This run uses the IHP SG13G2 PDK with a modified .lib file. The gates' delay, capacitance and power values were changed, so the results differ from those of the original IHP SG13G2. The other PDK files (.lef, .gds, wire RC) are unchanged.

## config.mk

```make
export PLATFORM = ihp-sg13g2
export DESIGN_NAME = data_mem_responder_flat
export DESIGN_NICKNAME = d
export VERILOG_FILES = /design/src/rtl/data_mem_if.sv /design/src/rtl/data_mem_responder.sv /design/src/flat_wrapper.sv
export SDC_FILE = /design/constraint.sdc
export NUM_CORES = 2
export LEC_CHECK = 0
export BUFFER_PORTS_ARGS = -buffer_cell sg13g2_buf_2
export CORE_ASPECT_RATIO = 1.1
export CORE_MARGIN = 17
export CORE_UTILIZATION = 60
export DETAILED_ROUTE_END_ITERATION = 10
export LIB_FILES = /design/modified/sg13g2_stdcell_typ_1p20V_25C.lib
export PLACE_DENSITY = 0.88
export SLEW_MARGIN = 20
export SYNTH_ARGS = -nofsm -noshare
export SYNTH_HDL_FRONTEND = slang
export SYNTH_SLANG_ARGS = --single-unit
```

## constraint.sdc

```tcl
create_clock -name Clk -period 2 [get_ports Clk]
set_input_delay 0.3 -clock Clk [delete_from_list [all_inputs] [get_ports Clk]]
set_output_delay 0.3 -clock Clk [all_outputs]
set_load 0.005 [all_outputs]
```

## src/rtl/data_mem_if.sv

```systemverilog
`default_nettype none
// ============================================================================
// Module   : data_mem_if
// Purpose  : Request/acknowledge bus between the CPU memory port (master)
//            and the data memory responder (slave).
// Revision : 1.0 - initial release
// ============================================================================
interface data_mem_if;
    logic        req;
    logic        wr;
    logic [31:0] addr;
    logic [31:0] wdata;
    logic [31:0] rdata;
    logic        ack;
    logic        err;
    logic        busy;

    modport master (
        output req, wr, addr, wdata,
        input  rdata, ack, err, busy
    );

    modport slave (
        input  req, wr, addr, wdata,
        output rdata, ack, err, busy
    );
endinterface
`default_nettype wire

```

## src/rtl/data_mem_responder.sv

```systemverilog
`default_nettype none
// ============================================================================
// Module   : data_mem_responder
// Purpose  : Word-addressed 32-bit RAM behind a request/acknowledge slave
//            port. Inserts WAIT_CYCLES wait states after acceptance and
//            rejects misaligned or out-of-range accesses with err.
// Revision : 1.0 - initial release
// ============================================================================
module data_mem_responder #(
    parameter int DEPTH       = 64,
    parameter int WAIT_CYCLES = 2
) (
    input  logic      Clk,
    input  logic      Reset,
    data_mem_if.slave bus
);

    localparam int          c_IDX_W   = $clog2(DEPTH);
    localparam logic [3:0]  c_WAIT    = 4'(WAIT_CYCLES);
    localparam logic [29:0] c_DEPTH_W = 30'(DEPTH);

    typedef enum logic [1:0] {
        IDLE = 2'd0,
        BUSY = 2'd1,
        RESP = 2'd2
    } state_t;

    state_t              r_state;
    logic [3:0]          r_cnt;
    logic                r_latWr;
    logic [31:0]         r_latAddr;
    logic [31:0]         r_latWdata;
    logic [31:0]         r_rdata;
    logic                r_ack;
    logic                r_err;
    logic                r_busy;
    logic [31:0]         r_mem [DEPTH];

    logic                w_legal;
    logic                w_access;
    logic [c_IDX_W-1:0]  w_idx;

    // The whole word index is compared against DEPTH so that high address
    // bits cannot alias back into the array.
    assign w_legal  = (r_latAddr[1:0] == 2'b00) && (r_latAddr[31:2] < c_DEPTH_W);
    assign w_idx    = r_latAddr[c_IDX_W+1:2];
    assign w_access = (r_state == BUSY) && (r_cnt == 4'd0);

    assign bus.rdata = r_rdata;
    assign bus.ack   = r_ack;
    assign bus.err   = r_err;
    assign bus.busy  = r_busy;

    // Control FSM: accept and latch a request, count wait states, respond.
    always_ff @(posedge Clk or negedge Reset) begin
        if (!Reset) begin
            r_state    <= IDLE;
            r_cnt      <= 4'd0;
            r_latWr    <= 1'b0;
            r_latAddr  <= 32'd0;
            r_latWdata <= 32'd0;
            r_rdata    <= 32'd0;
            r_ack      <= 1'b0;
            r_err      <= 1'b0;
            r_busy     <= 1'b0;
        end else begin
            case (r_state)
                IDLE: begin
                    if (bus.req) begin
                        r_latWr    <= bus.wr;
                        r_latAddr  <= bus.addr;
                        r_latWdata <= bus.wdata;
                        r_cnt      <= c_WAIT;
                        r_busy     <= 1'b1;
                        r_state    <= BUSY;
                    end
                end
                BUSY: begin
                    if (r_cnt != 4'd0) begin
                        r_cnt <= r_cnt - 4'd1;
                    end else begin
                        r_ack   <= 1'b1;
                        r_state <= RESP;
                        if (!w_legal) begin
                            r_err   <= 1'b1;
                            r_rdata <= 32'd0;
                        end else begin
                            r_err <= 1'b0;
                            // A legal write leaves rdata untouched.
                            if (!r_latWr) begin
                                r_rdata <= r_mem[w_idx];
                            end
                        end
                    end
                end
                RESP: begin
                    // req is deliberately not sampled here; a held req is
                    // picked up as a fresh request in the following IDLE.
                    r_ack   <= 1'b0;
                    r_err   <= 1'b0;
                    r_busy  <= 1'b0;
                    r_state <= IDLE;
                end
                default: begin
                    r_state <= IDLE;
                end
            endcase
        end
    end

    // Storage array: cleared on reset, written only by a legal latched write.
    always_ff @(posedge Clk or negedge Reset) begin
        if (!Reset) begin
            for (int i = 0; i < DEPTH; i++) begin
                r_mem[i] <= 32'd0;
            end
        end else if (w_access && w_legal && r_latWr) begin
            r_mem[w_idx] <= r_latWdata;
        end
    end

endmodule
`default_nettype wire

```

## src/flat_wrapper.sv

```systemverilog
// flat-port wrapper written by rule: the top's interface ports become plain ports
module data_mem_responder_flat 
#(
    parameter int DEPTH       = 64,
    parameter int WAIT_CYCLES = 2
)
  (Clk, Reset, bus_req, bus_wr, bus_addr, bus_wdata, bus_rdata, bus_ack, bus_err, bus_busy);
  data_mem_if bus_i ();
  input  logic Clk;
  input  logic Reset;
  input wire logic [$bits(bus_i.req)-1:0] bus_req;
  input wire logic [$bits(bus_i.wr)-1:0] bus_wr;
  input wire logic [$bits(bus_i.addr)-1:0] bus_addr;
  input wire logic [$bits(bus_i.wdata)-1:0] bus_wdata;
  output wire logic [$bits(bus_i.rdata)-1:0] bus_rdata;
  output wire logic [$bits(bus_i.ack)-1:0] bus_ack;
  output wire logic [$bits(bus_i.err)-1:0] bus_err;
  output wire logic [$bits(bus_i.busy)-1:0] bus_busy;
  assign bus_i.req = bus_req;
  assign bus_i.wr = bus_wr;
  assign bus_i.addr = bus_addr;
  assign bus_i.wdata = bus_wdata;
  assign bus_rdata = bus_i.rdata;
  assign bus_ack = bus_i.ack;
  assign bus_err = bus_i.err;
  assign bus_busy = bus_i.busy;
  data_mem_responder #(.DEPTH(DEPTH), .WAIT_CYCLES(WAIT_CYCLES)) u_core (.Clk(Clk), .Reset(Reset), .bus(bus_i));
endmodule
```

## ihp-sg13g2_excerpts/config.mk

```make
# From ihp-sg13g2/config.mk (excerpt)
# The design's config.mk overrides what is set with ?=.
export DONT_USE_CELLS += \
sg13g2_lgcp_1 \
sg13g2_sighold \
sg13g2_slgcp_1 \
sg13g2_dfrbp_2
export IO_PLACER_V ?= Metal2
export IO_PLACER_H ?= Metal3
export CORE_MARGIN ?= 17.5
export PLACE_DENSITY ?= 0.65
export MIN_ROUTING_LAYER    ?= Metal2
export MAX_ROUTING_LAYER    ?= Metal5
```

## ihp-sg13g2_excerpts/tech.lef

```lef
# From ihp-sg13g2/lef/sg13g2_tech.lef (excerpt)
LAYER Metal1
  TYPE ROUTING ;
  DIRECTION HORIZONTAL ;
  PITCH 0.42 ;
  WIDTH 0.16 ;
END Metal1
LAYER Metal2
  TYPE ROUTING ;
  DIRECTION VERTICAL ;
  PITCH 0.48 ;
  WIDTH 0.20 ;
END Metal2
LAYER Metal3
  TYPE ROUTING ;
  DIRECTION HORIZONTAL ;
  PITCH 0.42 ;
  WIDTH 0.20 ;
END Metal3
LAYER Metal4
  TYPE ROUTING ;
  DIRECTION VERTICAL ;
  PITCH 0.48 ;
  WIDTH 0.20 ;
END Metal4
LAYER Metal5
  TYPE ROUTING ;
  DIRECTION HORIZONTAL ;
  PITCH 0.42 ;
  WIDTH 0.20 ;
END Metal5
# From ihp-sg13g2/lef/sg13g2_stdcell.lef (excerpt)
SITE CoreSite
  CLASS CORE ;
  SIZE 0.48 BY 3.78 ;
END CoreSite
```

## ihp-sg13g2_excerpts/setRC.tcl

```tcl
# From ihp-sg13g2/setRC.tcl (excerpt)
# Resistance in kohm and capacitance in pF, per um of wire. Final timing uses extracted values instead.
set_layer_rc -layer Metal2 -resistance 2.53519E-03 -capacitance 1.69121E-04
set_layer_rc -layer Metal3 -resistance 1.54329E-03 -capacitance 1.82832E-04
set_layer_rc -layer Metal4 -resistance 6.31424E-04 -capacitance 1.66454E-04
set_layer_rc -layer Metal5 -resistance 6.84051E-04 -capacitance 8.57431E-05
set_wire_rc -signal -resistance 2.07259E-03 -capacitance 1.73072E-04
set_wire_rc -clock -resistance 2.48603E-03 -capacitance 1.44812E-04
```

## ihp-sg13g2_excerpts/modified/cells.lib

```liberty
/* modified .lib: these are not the original PDK's values */
/* Excerpt of the modified library that the flow read. Cells: for some kinds of gate, the type with
   the most total area after synthesis. It also covers part of the worst setup path after synthesis.
   Delay tables are given for some arcs of that path, cut to the rows and columns near its slews and
   loads. Of an arc's conditions, only those that set its delay on the path are kept. Further tables
   are examples, with their first few index points only. Other cells, attributes and tables are
   omitted. */
/* /design/modified/sg13g2_stdcell_typ_1p20V_25C.lib (modified) */
library (sg13g2_stdcell_typ_1p20V_25C) {
  delay_model : table_lookup;
  capacitive_load_unit (1,pf);
  leakage_power_unit : "1pW";
  time_unit : "1ns";
  voltage_unit : "1V";
  nom_voltage : 1.2;
  power_lut_template (POWER_7x7ds1) {
    variable_1 : input_transition_time;
    variable_2 : total_output_net_capacitance;
  }
  lu_table_template (TIMING_DELAY_7x7ds1) {
    variable_1 : input_net_transition;
    variable_2 : total_output_net_capacitance;
  }
  power_lut_template (passive_POWER_7x1ds1) {
    variable_1 : input_transition_time;
  }
  cell (sg13g2_a22oi_1) {
    area : 10.8486;
    cell_leakage_power : 162.472;
    pin (Y) {
      direction : "output";
      function : "!((A1*A2)+(B1*B2))";
      timing () {
        related_pin : "A1";
        timing_sense : negative_unate;
        timing_type : combinational;
        cell_rise (TIMING_DELAY_7x7ds1) {
          index_1 ("0.0186, 0.0966");
          index_2 ("0.001, 0.0234");
          values ( \
            "0.0486678, 0.166995", \
            "0.0738252, 0.19697" \
          );
        }
      }
      internal_power () {
        related_pin : "B2";
        rise_power (POWER_7x7ds1) {
          index_1 ("0.0186, 0.0966");
          index_2 ("0.001, 0.0234, 0.039");
          values ( \
            "0.00247893, 0.00271301, 0.00270171", \
            "0.00222526, 0.0024964, 0.00255428" \
          );
        }
      }
    }
    pin (A1) {
      direction : "input";
      capacitance : 0.00322775;
      rise_capacitance : 0.00320379;
      fall_capacitance : 0.00325172;
    }
    pin (A2) {
      direction : "input";
      capacitance : 0.00321952;
      rise_capacitance : 0.00327294;
      fall_capacitance : 0.0031661;
    }
    pin (B1) {
      direction : "input";
      capacitance : 0.00315938;
      rise_capacitance : 0.00330205;
      fall_capacitance : 0.00301673;
    }
    pin (B2) {
      direction : "input";
      capacitance : 0.00313601;
      rise_capacitance : 0.00320194;
      fall_capacitance : 0.00307008;
    }
  }
  cell (sg13g2_and2_1) {
    area : 9.072;
    cell_leakage_power : 162.38;
    pin (X) {
      direction : "output";
      function : "(A*B)";
    }
    pin (A) {
      direction : "input";
      capacitance : 0.00211032;
      rise_capacitance : 0.00211183;
      fall_capacitance : 0.00210881;
    }
    pin (B) {
      direction : "input";
      capacitance : 0.00210498;
      rise_capacitance : 0.00214928;
      fall_capacitance : 0.00206067;
    }
  }
  cell (sg13g2_and2_2) {
    area : 10.8864;
    pin (X) {
      direction : "output";
      function : "(A*B)";
      timing () {
        related_pin : "A";
        timing_sense : positive_unate;
        timing_type : combinational;
        cell_rise (TIMING_DELAY_7x7ds1) {
          index_1 ("0.0186, 0.0966");
          index_2 ("0.001, 0.0468");
          values ( \
            "0.108347, 0.211077", \
            "0.156343, 0.260185" \
          );
        }
      }
    }
    pin (A) {
      direction : "input";
      capacitance : 0.00210707;
      rise_capacitance : 0.00211039;
      fall_capacitance : 0.00210374;
    }
    pin (B) {
      direction : "input";
      capacitance : 0.00211917;
      rise_capacitance : 0.00216747;
      fall_capacitance : 0.00207087;
    }
  }
  cell (sg13g2_buf_16) {
    area : 45.36;
    pin (X) {
      direction : "output";
      function : "A";
      timing () {
        related_pin : "A";
        timing_sense : positive_unate;
        timing_type : combinational;
        cell_fall (TIMING_DELAY_7x7ds1) {
          index_1 ("0.0186, 0.0966");
          index_2 ("0.001, 0.3744");
          values ( \
            "0.0669103, 0.137334", \
            "0.106166, 0.177961" \
          );
        }
      }
    }
    pin (A) {
      direction : "input";
      capacitance : 0.0192664;
      rise_capacitance : 0.0195895;
      fall_capacitance : 0.0189433;
    }
  }
  cell (sg13g2_buf_8) {
    area : 23.5872;
    cell_leakage_power : 429.468;
    pin (X) {
      direction : "output";
      function : "A";
    }
    pin (A) {
      direction : "input";
      capacitance : 0.00967933;
      rise_capacitance : 0.009841;
      fall_capacitance : 0.00951767;
    }
  }
  cell (sg13g2_dfrbpq_1) {
    area : 48.9888;
    cell_leakage_power : 541.147;
    pin (Q) {
      direction : "output";
      function : "IQ";
      timing () {
        related_pin : "CLK";
        timing_sense : non_unate;
        timing_type : rising_edge;
        cell_fall (TIMING_DELAY_7x7ds1) {
          index_1 ("0.0186, 0.0966");
          index_2 ("0.001, 0.0234");
          values ( \
            "0.138857, 0.188206", \
            "0.172705, 0.222168" \
          );
        }
      }
    }
    pin (CLK) {
      direction : "input";
      capacitance : 0.00285277;
      rise_capacitance : 0.00305843;
      fall_capacitance : 0.00261283;
      internal_power () {
        rise_power (passive_POWER_7x1ds1) {
          index_1 ("0.0186, 0.0966, 0.174");
          values ( \
            "0.0141399, 0.0136454, 0.0136792" \
          );
        }
      }
    }
    pin (D) {
      direction : "input";
      capacitance : 0.00146221;
      rise_capacitance : 0.00145182;
      fall_capacitance : 0.00147261;
    }
    pin (RESET_B) {
      direction : "input";
      capacitance : 0.00523926;
      rise_capacitance : 0.00524949;
      fall_capacitance : 0.00523073;
    }
    ff (IQ,IQN) {
      clear : "RESET_B'";
      clocked_on : "CLK";
      next_state : "D";
    }
  }
  cell (sg13g2_inv_1) {
    area : 5.4432;
    cell_leakage_power : 73.7137;
    pin (Y) {
      direction : "output";
      function : "!(A)";
      timing () {
        related_pin : "A";
        timing_sense : negative_unate;
        timing_type : combinational;
        cell_rise (TIMING_DELAY_7x7ds1) {
          index_1 ("0.0186, 0.0966");
          index_2 ("0.001, 0.0234, 0.039");
          values ( \
            "0.01748, 0.0721624, 0.108916", \
            "0.0338584, 0.108272, 0.146491" \
          );
        }
      }
    }
    pin (A) {
      direction : "input";
      capacitance : 0.00223661;
      rise_capacitance : 0.00227698;
      fall_capacitance : 0.00219625;
    }
  }
  cell (sg13g2_mux2_1) {
    area : 18.144;
    cell_leakage_power : 204.461;
    pin (X) {
      direction : "output";
      function : "(!S*A0)+(S*A1)";
      timing () {
        related_pin : "S";
        timing_sense : negative_unate;
        timing_type : combinational;
        when : "(A0 * !A1)";
        cell_rise (TIMING_DELAY_7x7ds1) {
          index_1 ("0.0186, 0.0966, 0.174");
          index_2 ("0.001, 0.0234");
          values ( \
            "0.107473, 0.171868", \
            "0.138443, 0.202934", \
            "0.157703, 0.22217" \
          );
        }
      }
      internal_power () {
        related_pin : "S";
        rise_power (POWER_7x7ds1) {
          index_1 ("0.0186, 0.0966, 0.174");
          index_2 ("0.001, 0.0234, 0.039");
          values ( \
            "0.010166, 0.0105923, 0.0106231", \
            "0.0100637, 0.0104683, 0.0105337", \
            "0.0100287, 0.0103541, 0.0104231" \
          );
        }
      }
    }
    pin (A0) {
      direction : "input";
      capacitance : 0.00208541;
      rise_capacitance : 0.00211726;
      fall_capacitance : 0.00205356;
    }
    pin (A1) {
      direction : "input";
      capacitance : 0.00216346;
      rise_capacitance : 0.00219518;
      fall_capacitance : 0.00213174;
    }
    pin (S) {
      direction : "input";
      capacitance : 0.00378773;
      rise_capacitance : 0.00382244;
      fall_capacitance : 0.00375302;
    }
  }
  cell (sg13g2_nand2_1) {
    area : 7.2576;
    cell_leakage_power : 43.0602;
    pin (Y) {
      direction : "output";
      function : "!(A*B)";
    }
    pin (A) {
      direction : "input";
      capacitance : 0.00227988;
      rise_capacitance : 0.00231284;
      fall_capacitance : 0.00224693;
    }
    pin (B) {
      direction : "input";
      capacitance : 0.00235271;
      rise_capacitance : 0.00244586;
      fall_capacitance : 0.00225956;
    }
  }
  cell (sg13g2_nand4_1) {
    area : 10.8864;
    pin (Y) {
      direction : "output";
      function : "!(A*B*C*D)";
      timing () {
        related_pin : "D";
        timing_sense : negative_unate;
        timing_type : combinational;
        cell_fall (TIMING_DELAY_7x7ds1) {
          index_1 ("0.0186, 0.0966");
          index_2 ("0.001, 0.0234");
          values ( \
            "0.072172, 0.226974", \
            "0.0946508, 0.252287" \
          );
        }
      }
    }
    pin (A) {
      direction : "input";
      capacitance : 0.00226811;
      rise_capacitance : 0.00229295;
      fall_capacitance : 0.00224327;
    }
    pin (B) {
      direction : "input";
      capacitance : 0.00237817;
      rise_capacitance : 0.00245451;
      fall_capacitance : 0.00230182;
    }
    pin (C) {
      direction : "input";
      capacitance : 0.00239297;
      rise_capacitance : 0.00247935;
      fall_capacitance : 0.00230658;
    }
    pin (D) {
      direction : "input";
      capacitance : 0.00236948;
      rise_capacitance : 0.0024658;
      fall_capacitance : 0.00227316;
    }
  }
  cell (sg13g2_nor2_1) {
    area : 7.2576;
    cell_leakage_power : 72.1434;
    pin (Y) {
      direction : "output";
      function : "!(A+B)";
    }
    pin (A) {
      direction : "input";
      capacitance : 0.00228051;
      rise_capacitance : 0.00225914;
      fall_capacitance : 0.00230189;
    }
    pin (B) {
      direction : "input";
      capacitance : 0.00218929;
      rise_capacitance : 0.00224458;
      fall_capacitance : 0.00213401;
    }
  }
  cell (sg13g2_nor4_2) {
    area : 21.7728;
    pin (Y) {
      direction : "output";
      function : "!(A+B+C+D)";
      timing () {
        related_pin : "A";
        timing_sense : negative_unate;
        timing_type : combinational;
        cell_rise (TIMING_DELAY_7x7ds1) {
          index_1 ("0.0186, 0.0966");
          index_2 ("0.001, 0.0468, 0.078");
          values ( \
            "0.0989716, 0.343641, 0.50774", \
            "0.121627, 0.366787, 0.531474" \
          );
        }
      }
    }
    pin (A) {
      direction : "input";
      capacitance : 0.00431916;
      rise_capacitance : 0.00426926;
      fall_capacitance : 0.00436905;
    }
    pin (B) {
      direction : "input";
      capacitance : 0.00428787;
      rise_capacitance : 0.00427486;
      fall_capacitance : 0.00430088;
    }
    pin (C) {
      direction : "input";
      capacitance : 0.00425404;
      rise_capacitance : 0.00427511;
      fall_capacitance : 0.00423298;
    }
    pin (D) {
      direction : "input";
      capacitance : 0.00415048;
      rise_capacitance : 0.00428901;
      fall_capacitance : 0.00401194;
    }
  }
  cell (sg13g2_o21ai_1) {
    area : 9.072;
    cell_leakage_power : 74.7176;
    pin (Y) {
      direction : "output";
      function : "!((A1+A2)*B1)";
      timing () {
        related_pin : "A1";
        timing_sense : negative_unate;
        timing_type : combinational;
        cell_rise (TIMING_DELAY_7x7ds1) {
          index_1 ("0.0186, 0.0966");
          index_2 ("0.001, 0.0234, 0.039");
          values ( \
            "0.0688467, 0.230336, 0.340914", \
            "0.0982087, 0.263713, 0.374582" \
          );
        }
      }
    }
    pin (A1) {
      direction : "input";
      capacitance : 0.00262981;
      rise_capacitance : 0.00270206;
      fall_capacitance : 0.00255756;
    }
    pin (A2) {
      direction : "input";
      capacitance : 0.00260567;
      rise_capacitance : 0.00275148;
      fall_capacitance : 0.00245985;
    }
    pin (B1) {
      direction : "input";
      capacitance : 0.00250351;
      rise_capacitance : 0.0025737;
      fall_capacitance : 0.00243332;
    }
  }
  cell (sg13g2_or2_1) {
    area : 9.072;
    cell_leakage_power : 63.1923;
    pin (X) {
      direction : "output";
      function : "(A+B)";
      timing () {
        related_pin : "A";
        timing_sense : positive_unate;
        timing_type : combinational;
        cell_fall (TIMING_DELAY_7x7ds1) {
          index_1 ("0.0966, 0.174");
          index_2 ("0.001, 0.0234");
          values ( \
            "0.0952286, 0.146295", \
            "0.111224, 0.163603" \
          );
        }
      }
    }
    pin (A) {
      direction : "input";
      capacitance : 0.00207375;
      rise_capacitance : 0.00206581;
      fall_capacitance : 0.00208168;
    }
    pin (B) {
      direction : "input";
      capacitance : 0.00192958;
      rise_capacitance : 0.00197313;
      fall_capacitance : 0.00188603;
    }
  }
  cell (sg13g2_xor2_1) {
    area : 14.5152;
    cell_leakage_power : 218.084;
    pin (X) {
      direction : "output";
      function : "(A^B)";
      timing () {
        related_pin : "A";
        timing_sense : non_unate;
        timing_type : combinational;
        cell_rise (TIMING_DELAY_7x7ds1) {
          index_1 ("0.0186, 0.0966, 0.174");
          index_2 ("0.001, 0.0234");
          values ( \
            "0.0687097, 0.22308", \
            "0.102187, 0.261807", \
            "0.122674, 0.294407" \
          );
        }
      }
    }
    pin (A) {
      direction : "input";
      capacitance : 0.0064347;
      rise_capacitance : 0.00651129;
      fall_capacitance : 0.00635811;
    }
    pin (B) {
      direction : "input";
      capacitance : 0.00575188;
      rise_capacitance : 0.00584278;
      fall_capacitance : 0.00566098;
    }
  }
}
```

The following results are with the modified .lib, not the original.
==> Cells and area after synthesis, for the excerpt's cell types <==
{ "synth_cells_by_type": {"columns": ["cell_type", "n", "total_area_um2"], "rows": [
  ["dfrbpq_1", 2154, 105521.9],
  ["mux2_1", 2498, 45323.7],
  ["a22oi_1", 475, 5153.1],
  ["buf_8", 202, 4764.6],
  ["o21ai_1", 325, 2948.4],
  ["nor2_1", 178, 1291.9],
  ["nand2_1", 160, 1161.2],
  ["buf_16", 23, 1043.3],
  ["and2_1", 36, 326.6],
  ["nand4_1", 25, 272.2],
  ["nor4_2", 6, 130.6],
  ["inv_1", 23, 125.2],
  ["or2_1", 7, 63.5],
  ["xor2_1", 1, 14.5],
  ["and2_2", 1, 10.9],
  ["types not in the excerpt (22)", 1400, 16607.2],
  ["total", 7514, 184758.7]
]} }

==> Worst setup path after synthesis, arc by arc <==
Ideal clock, no wire load.
{ "synth_path_start": {"path_type": "reg2reg", "launch_clock_arrival_ns": 0.0000} }
{ "synth_path_arcs": {"columns": ["cell_type", "arc", "edge_in_out", "input_transition_ns", "fanout", "output_load_pF", "cell_delay_ns"], "rows": [
  ["dfrbpq_1", "CLK -> Q", "rise -> fall", 0.0000, 2, 0.0064, 0.1427],
  ["nor4_2", "A -> Y", "fall -> rise", 0.0270, 1, 0.0025, 0.1092],
  ["nand4_1", "D -> Y", "rise -> fall", 0.0753, 2, 0.0065, 0.1268],
  ["or2_1", "A -> X", "fall -> fall", 0.0978, 1, 0.0040, 0.1023],
  ["buf_4", "A -> X", "fall -> fall", 0.0248, 4, 0.0150, 0.0797],
  ["nor2_2", "B -> Y", "fall -> rise", 0.0284, 1, 0.0098, 0.0545],
  ["buf_8", "A -> X", "rise -> rise", 0.0531, 9, 0.0218, 0.0856],
  ["and2_2", "A -> X", "rise -> rise", 0.0275, 1, 0.0098, 0.1337],
  ["buf_8", "A -> X", "rise -> rise", 0.0522, 8, 0.0196, 0.0843],
  ["nand3_1", "C -> Y", "rise -> fall", 0.0264, 1, 0.0095, 0.0969],
  ["buf_8", "A -> X", "fall -> fall", 0.0893, 5, 0.0643, 0.1265],
  ["buf_16", "A -> X", "fall -> fall", 0.0437, 10, 0.0375, 0.0865],
  ["mux2_1", "S -> X", "fall -> rise", 0.0252, 1, 0.0014, 0.1114]
]} }
{ "synth_capture": {"arrival_ns": 1.3402, "required_time_ns": 1.8945, "slack_ns": 0.5543} }

The following results are with the modified .lib, not the original.
==> results.md <==
* First-pass GRT wire length at 764 mm
* DR iter-0 viols at 11311
* Total GRT Usage at 19.7%
* Pre-antenna DRT Iters at 6
* Worst hold endpoint: u_core.r_latAddr[2]
* Failing checks: max-fanout violations, negative setup slack
* Netlist cell types at 37
* Die ar. at roughly 0.35 mm2
* Top cell type's share of synthesized area at 57.1%
* Share of layout cells above drive strength 1 at 15.3%
* WL per Instance at 61.9 um
* Initial antenna violation count at 0
* Largest cells by area after synthesis: dfrbpq_1 57%, mux2_1 25%, a22oi_1 2.8%
* CTS Buffer Depth at 4
* Static leakage at between 8000 and 9000 nW
* Nets at 9108
* Worst-case reg-to-reg path depth at 10
* GR Overflow Total at 0
* Root buffer cell: buf_16
* Synthesized instance count at 7514
* Starting Density at 60.5%
* Post-synth top area cell: dfrbpq_1
* Clock share of power at 26.9%
* Post-Route WL at ~560 mm
* Final GP Congestion at 0.562
* Placed cells at between 8000 and 9000
* Logic pwr share at between 10% and 20%
* Synthesis-to-finish area growth at 14.5%
* CP Launch Type: flop
* Cells on Worst Hold Path at 3
* Slew margin rel. at 73.4%
* Fin crit share at 105%
* Clock transition at path regs at 0.03 ns
* HP Start: bus_addr[2]
* Sequential cell area fraction in the yosys report at 57.1%
* CTS tree: done
* Most common cell in the netlist: mux2_1
* Pint at 0.108 W
* Status: complete, but fails checks
* Fmax at 0.475 GHz
* Fill count at 10444
* Hold WC Path Type: input pin to flop
* Die X at 563 um
* I/O pin count at ~100
* Final-report hold violation count at 0
* Crit path required time at between 2 and 2.5 ns
* Worst Tran Pin Value at 0.666 ns
* Critical Path Source: u_core.r_latAddr[2]
* # DRC at 0
* Htree depth at 6
* Power Density at about 680 mW/mm2
* Die height at 616 um
* Max-cap violation count at 0
* R2R setup slack at -0.10 ns
* Fin util at 69.2%
* Max-fanout violation count at 1
* Final-report max-slew violation count at 0
* Worst Path Arrival at between 2 and 3 ns
* Setup Skew at 0.0263 ns
* Critical path fanouts, max at 8
* P_sw at approximately 0.036 W
* Fin cells at 9082
* RSZ-0062 raised after global routing: true
* Syn Nets at 7582
* PortBufs at 102
* Crit path capture type: flop
* CTS Sinks at 2154
* DP HPWL at roughly 360 mm
* Post-Syn Area at between 0.15 and 0.2 mm2
* Area of the core at 0.306 mm2
* Commonest cells in the netlist: 2498 x mux2_1, 2154 x dfrbpq_1, 475 x a22oi_1
* R2r startpoint: u_core.r_latAddr[2]
* Yosys reg bits at roughly 2200
* Sw Ratio at between 20% and 30%
* Synthesized area per cell at 24.6 um2
* Via density at 9.22
* R2R Path End: u_core.bus.rdata[4]
* Vias in the first global route at 79171
* Final setup margin at -0.104 ns
* Largest net degree at the start of global routing at 17
* CTS Buf Count at 351
* Worst VDD drop at about 14 mV
* N_taps at 0
* Period minus WS final at 2.10 ns
* Via count at roughly 84000
* Sequential group share of total power at between 50% and 60%
* Crit path kind: flop to flop
* Clock Latency Late Sink at roughly 0.52 ns
* Final-report setup violation count at 22
* Num rows at 153
* Main flop type after synthesis: dfrbpq_1
* ANT nets after route at 0
* Synth warn at 1
==> placed cells by master (no fill, tap or decap), types with 2 or more instances in the layout <==
master,netlist,final
nand2_1,160,157
nand2_2,9,12
nand3_1,85,85
o21ai_1,325,325
and4_1,4,3
dlygate4sd3_1,0,64
a22oi_1,475,475
buf_16,23,395
and3_2,1,2
nor2b_1,29,27
and3_1,11,10
buf_8,202,190
inv_1,23,23
nor3_1,14,13
dfrbpq_2,0,3
buf_2,160,523
a21o_1,20,20
mux4_1,61,61
nor4_1,23,20
mux2_1,2498,2497
and2_1,36,34
buf_1,295,1070
nor4_2,6,9
and2_2,1,3
a221oi_1,219,219
nand2b_1,50,50
nor2_2,3,3
a21oi_1,180,177
buf_4,228,232
nor2_1,178,178
nor2b_2,1,3
nand4_1,25,25
a21oi_2,0,3
dfrbpq_1,2154,2151
or2_1,7,7
nor3_2,4,5
==> layer usage <==
layer | up-vias | wire [um] | GRT usage, % | part of all wire, %
Metal1 | 32397 | - | - | -
Metal2 | 40990 | 229000 | 44.7 | 41
Metal3 | 9589 | 223000 | 28.3 | 40
Metal4 | 718 | 102000 | 7.53 | 18
Metal5 | - | 8820 | 0.669 | 1.6
==> sequential cells by signal, indices dropped and copies added, names as in the netlist <==
signal             flops
u_core.bus.ack         1
u_core.bus.busy        1
u_core.bus.err         1
u_core.bus.rdata      32
u_core.r_cnt           4
u_core.r_latAddr      32
u_core.r_latWdata     32
u_core.r_latWr         1
u_core.r_mem        2048
u_core.r_state         2
==> repair_timing <==
item | 4_1_cts | 5_1_grt
endpoints found under the hold margin | 66 | 1
setup buffers | 2 | 1
setup endpoints to repair | 51 | 204
resized for setup | 18 | 63
hold buffers | 63 | 1
pin swaps | 7 | 17
==> power by group through the flow <==
stage | combinational (W) | sequential [W] | clock [W]
after floorplan | 0.0142 | 0.0767 | 0
after global placement | 0.0247 | 0.0775 | 0
after detailed placement | 0.0251 | 0.0776 | 0
after CTS | 0.0262 | 0.0769 | 0.0378
after global routing | 0.0288 | 0.0770 | 0.0396
final | 0.0285 | 0.0770 | 0.0389
==> critical path, cell delays in order, from the launching register on <==
cell and delay (ns):
dfrbpq_2 0.24, buf_8 0.14, inv_1 0.11, buf_8 0.14
buf_1 0.22, nand2_1 0.13, o21ai_1 0.15, a221oi_1 0.36
nand2b_1 0.14, and4_1 0.27, a22oi_1 0.09
==> per-stage QoR <==
step | hold WS (ns) | cell area (um2) | setup TNS [ns] | power, W | setup WS (ns)
after floorplan | 0.240 | 185000 | 0 | 0.0909 | 0.554
after global placement | 0.248 | 192000 | -0.0985 | 0.102 | -0.0801
after detailed placement | 0.255 | 192000 | -0.431 | 0.103 | -0.0999
after CTS | 0.0494 | 211000 | -0.0593 | 0.141 | -0.0566
after global routing | 0.0482 | 211000 | -0.759 | 0.145 | -0.112
final | 0.160 | 211000 | -1.06 | 0.144 | -0.104
==> worst max path at each step <==
| stage | to | slack (ns) | cells after the start |
|---|---|---|---|
| after global routing | u_core.bus.rdata[14] | -0.11 | 10 |
| after detailed placement | u_core.bus.rdata[7] | -0.1 | 10 |
| after floorplan | u_core.r_mem[1091] | 0.55 | 12 |
| after CTS | u_core.bus.rdata[15] | -0.06 | 11 |
| after global placement | u_core.bus.rdata[7] | -0.08 | 10 |
| final | u_core.bus.rdata[4] | -0.10 | 10 |
==> kinds of logic (layout without fill, tap and decap cells) <==
family	after synthesis	after routing	share of synthesized area (%)
flops	2154	2154	57.1
other cells	0	1	0
compound gates	1219	1219	7.13
simple gates	648	648	3.01
xor+xnor	1	1	0.00786
mux	2559	2559	25.8
buf+inv	933	2500	6.96
==> area by class of cell <==
| class | instances | area (um2) | share of cell area, % |
|---|---|---|---|
| timing repair buffer | 2081 | 21500 | 10.2 |
| multi-input combinational | 4427 | 66500 | 31.4 |
| inverter | 25 | 143 | 0.0678 |
| clock buffer | 393 | 17800 | 8.43 |
| clock inverter | 1 | 18.1 | 0.00858 |
| sequential | 2154 | 106000 | 49.9 |
| antenna | 1 | 5.44 | 0.00257 |
Power figures use the tool's default switching activity.
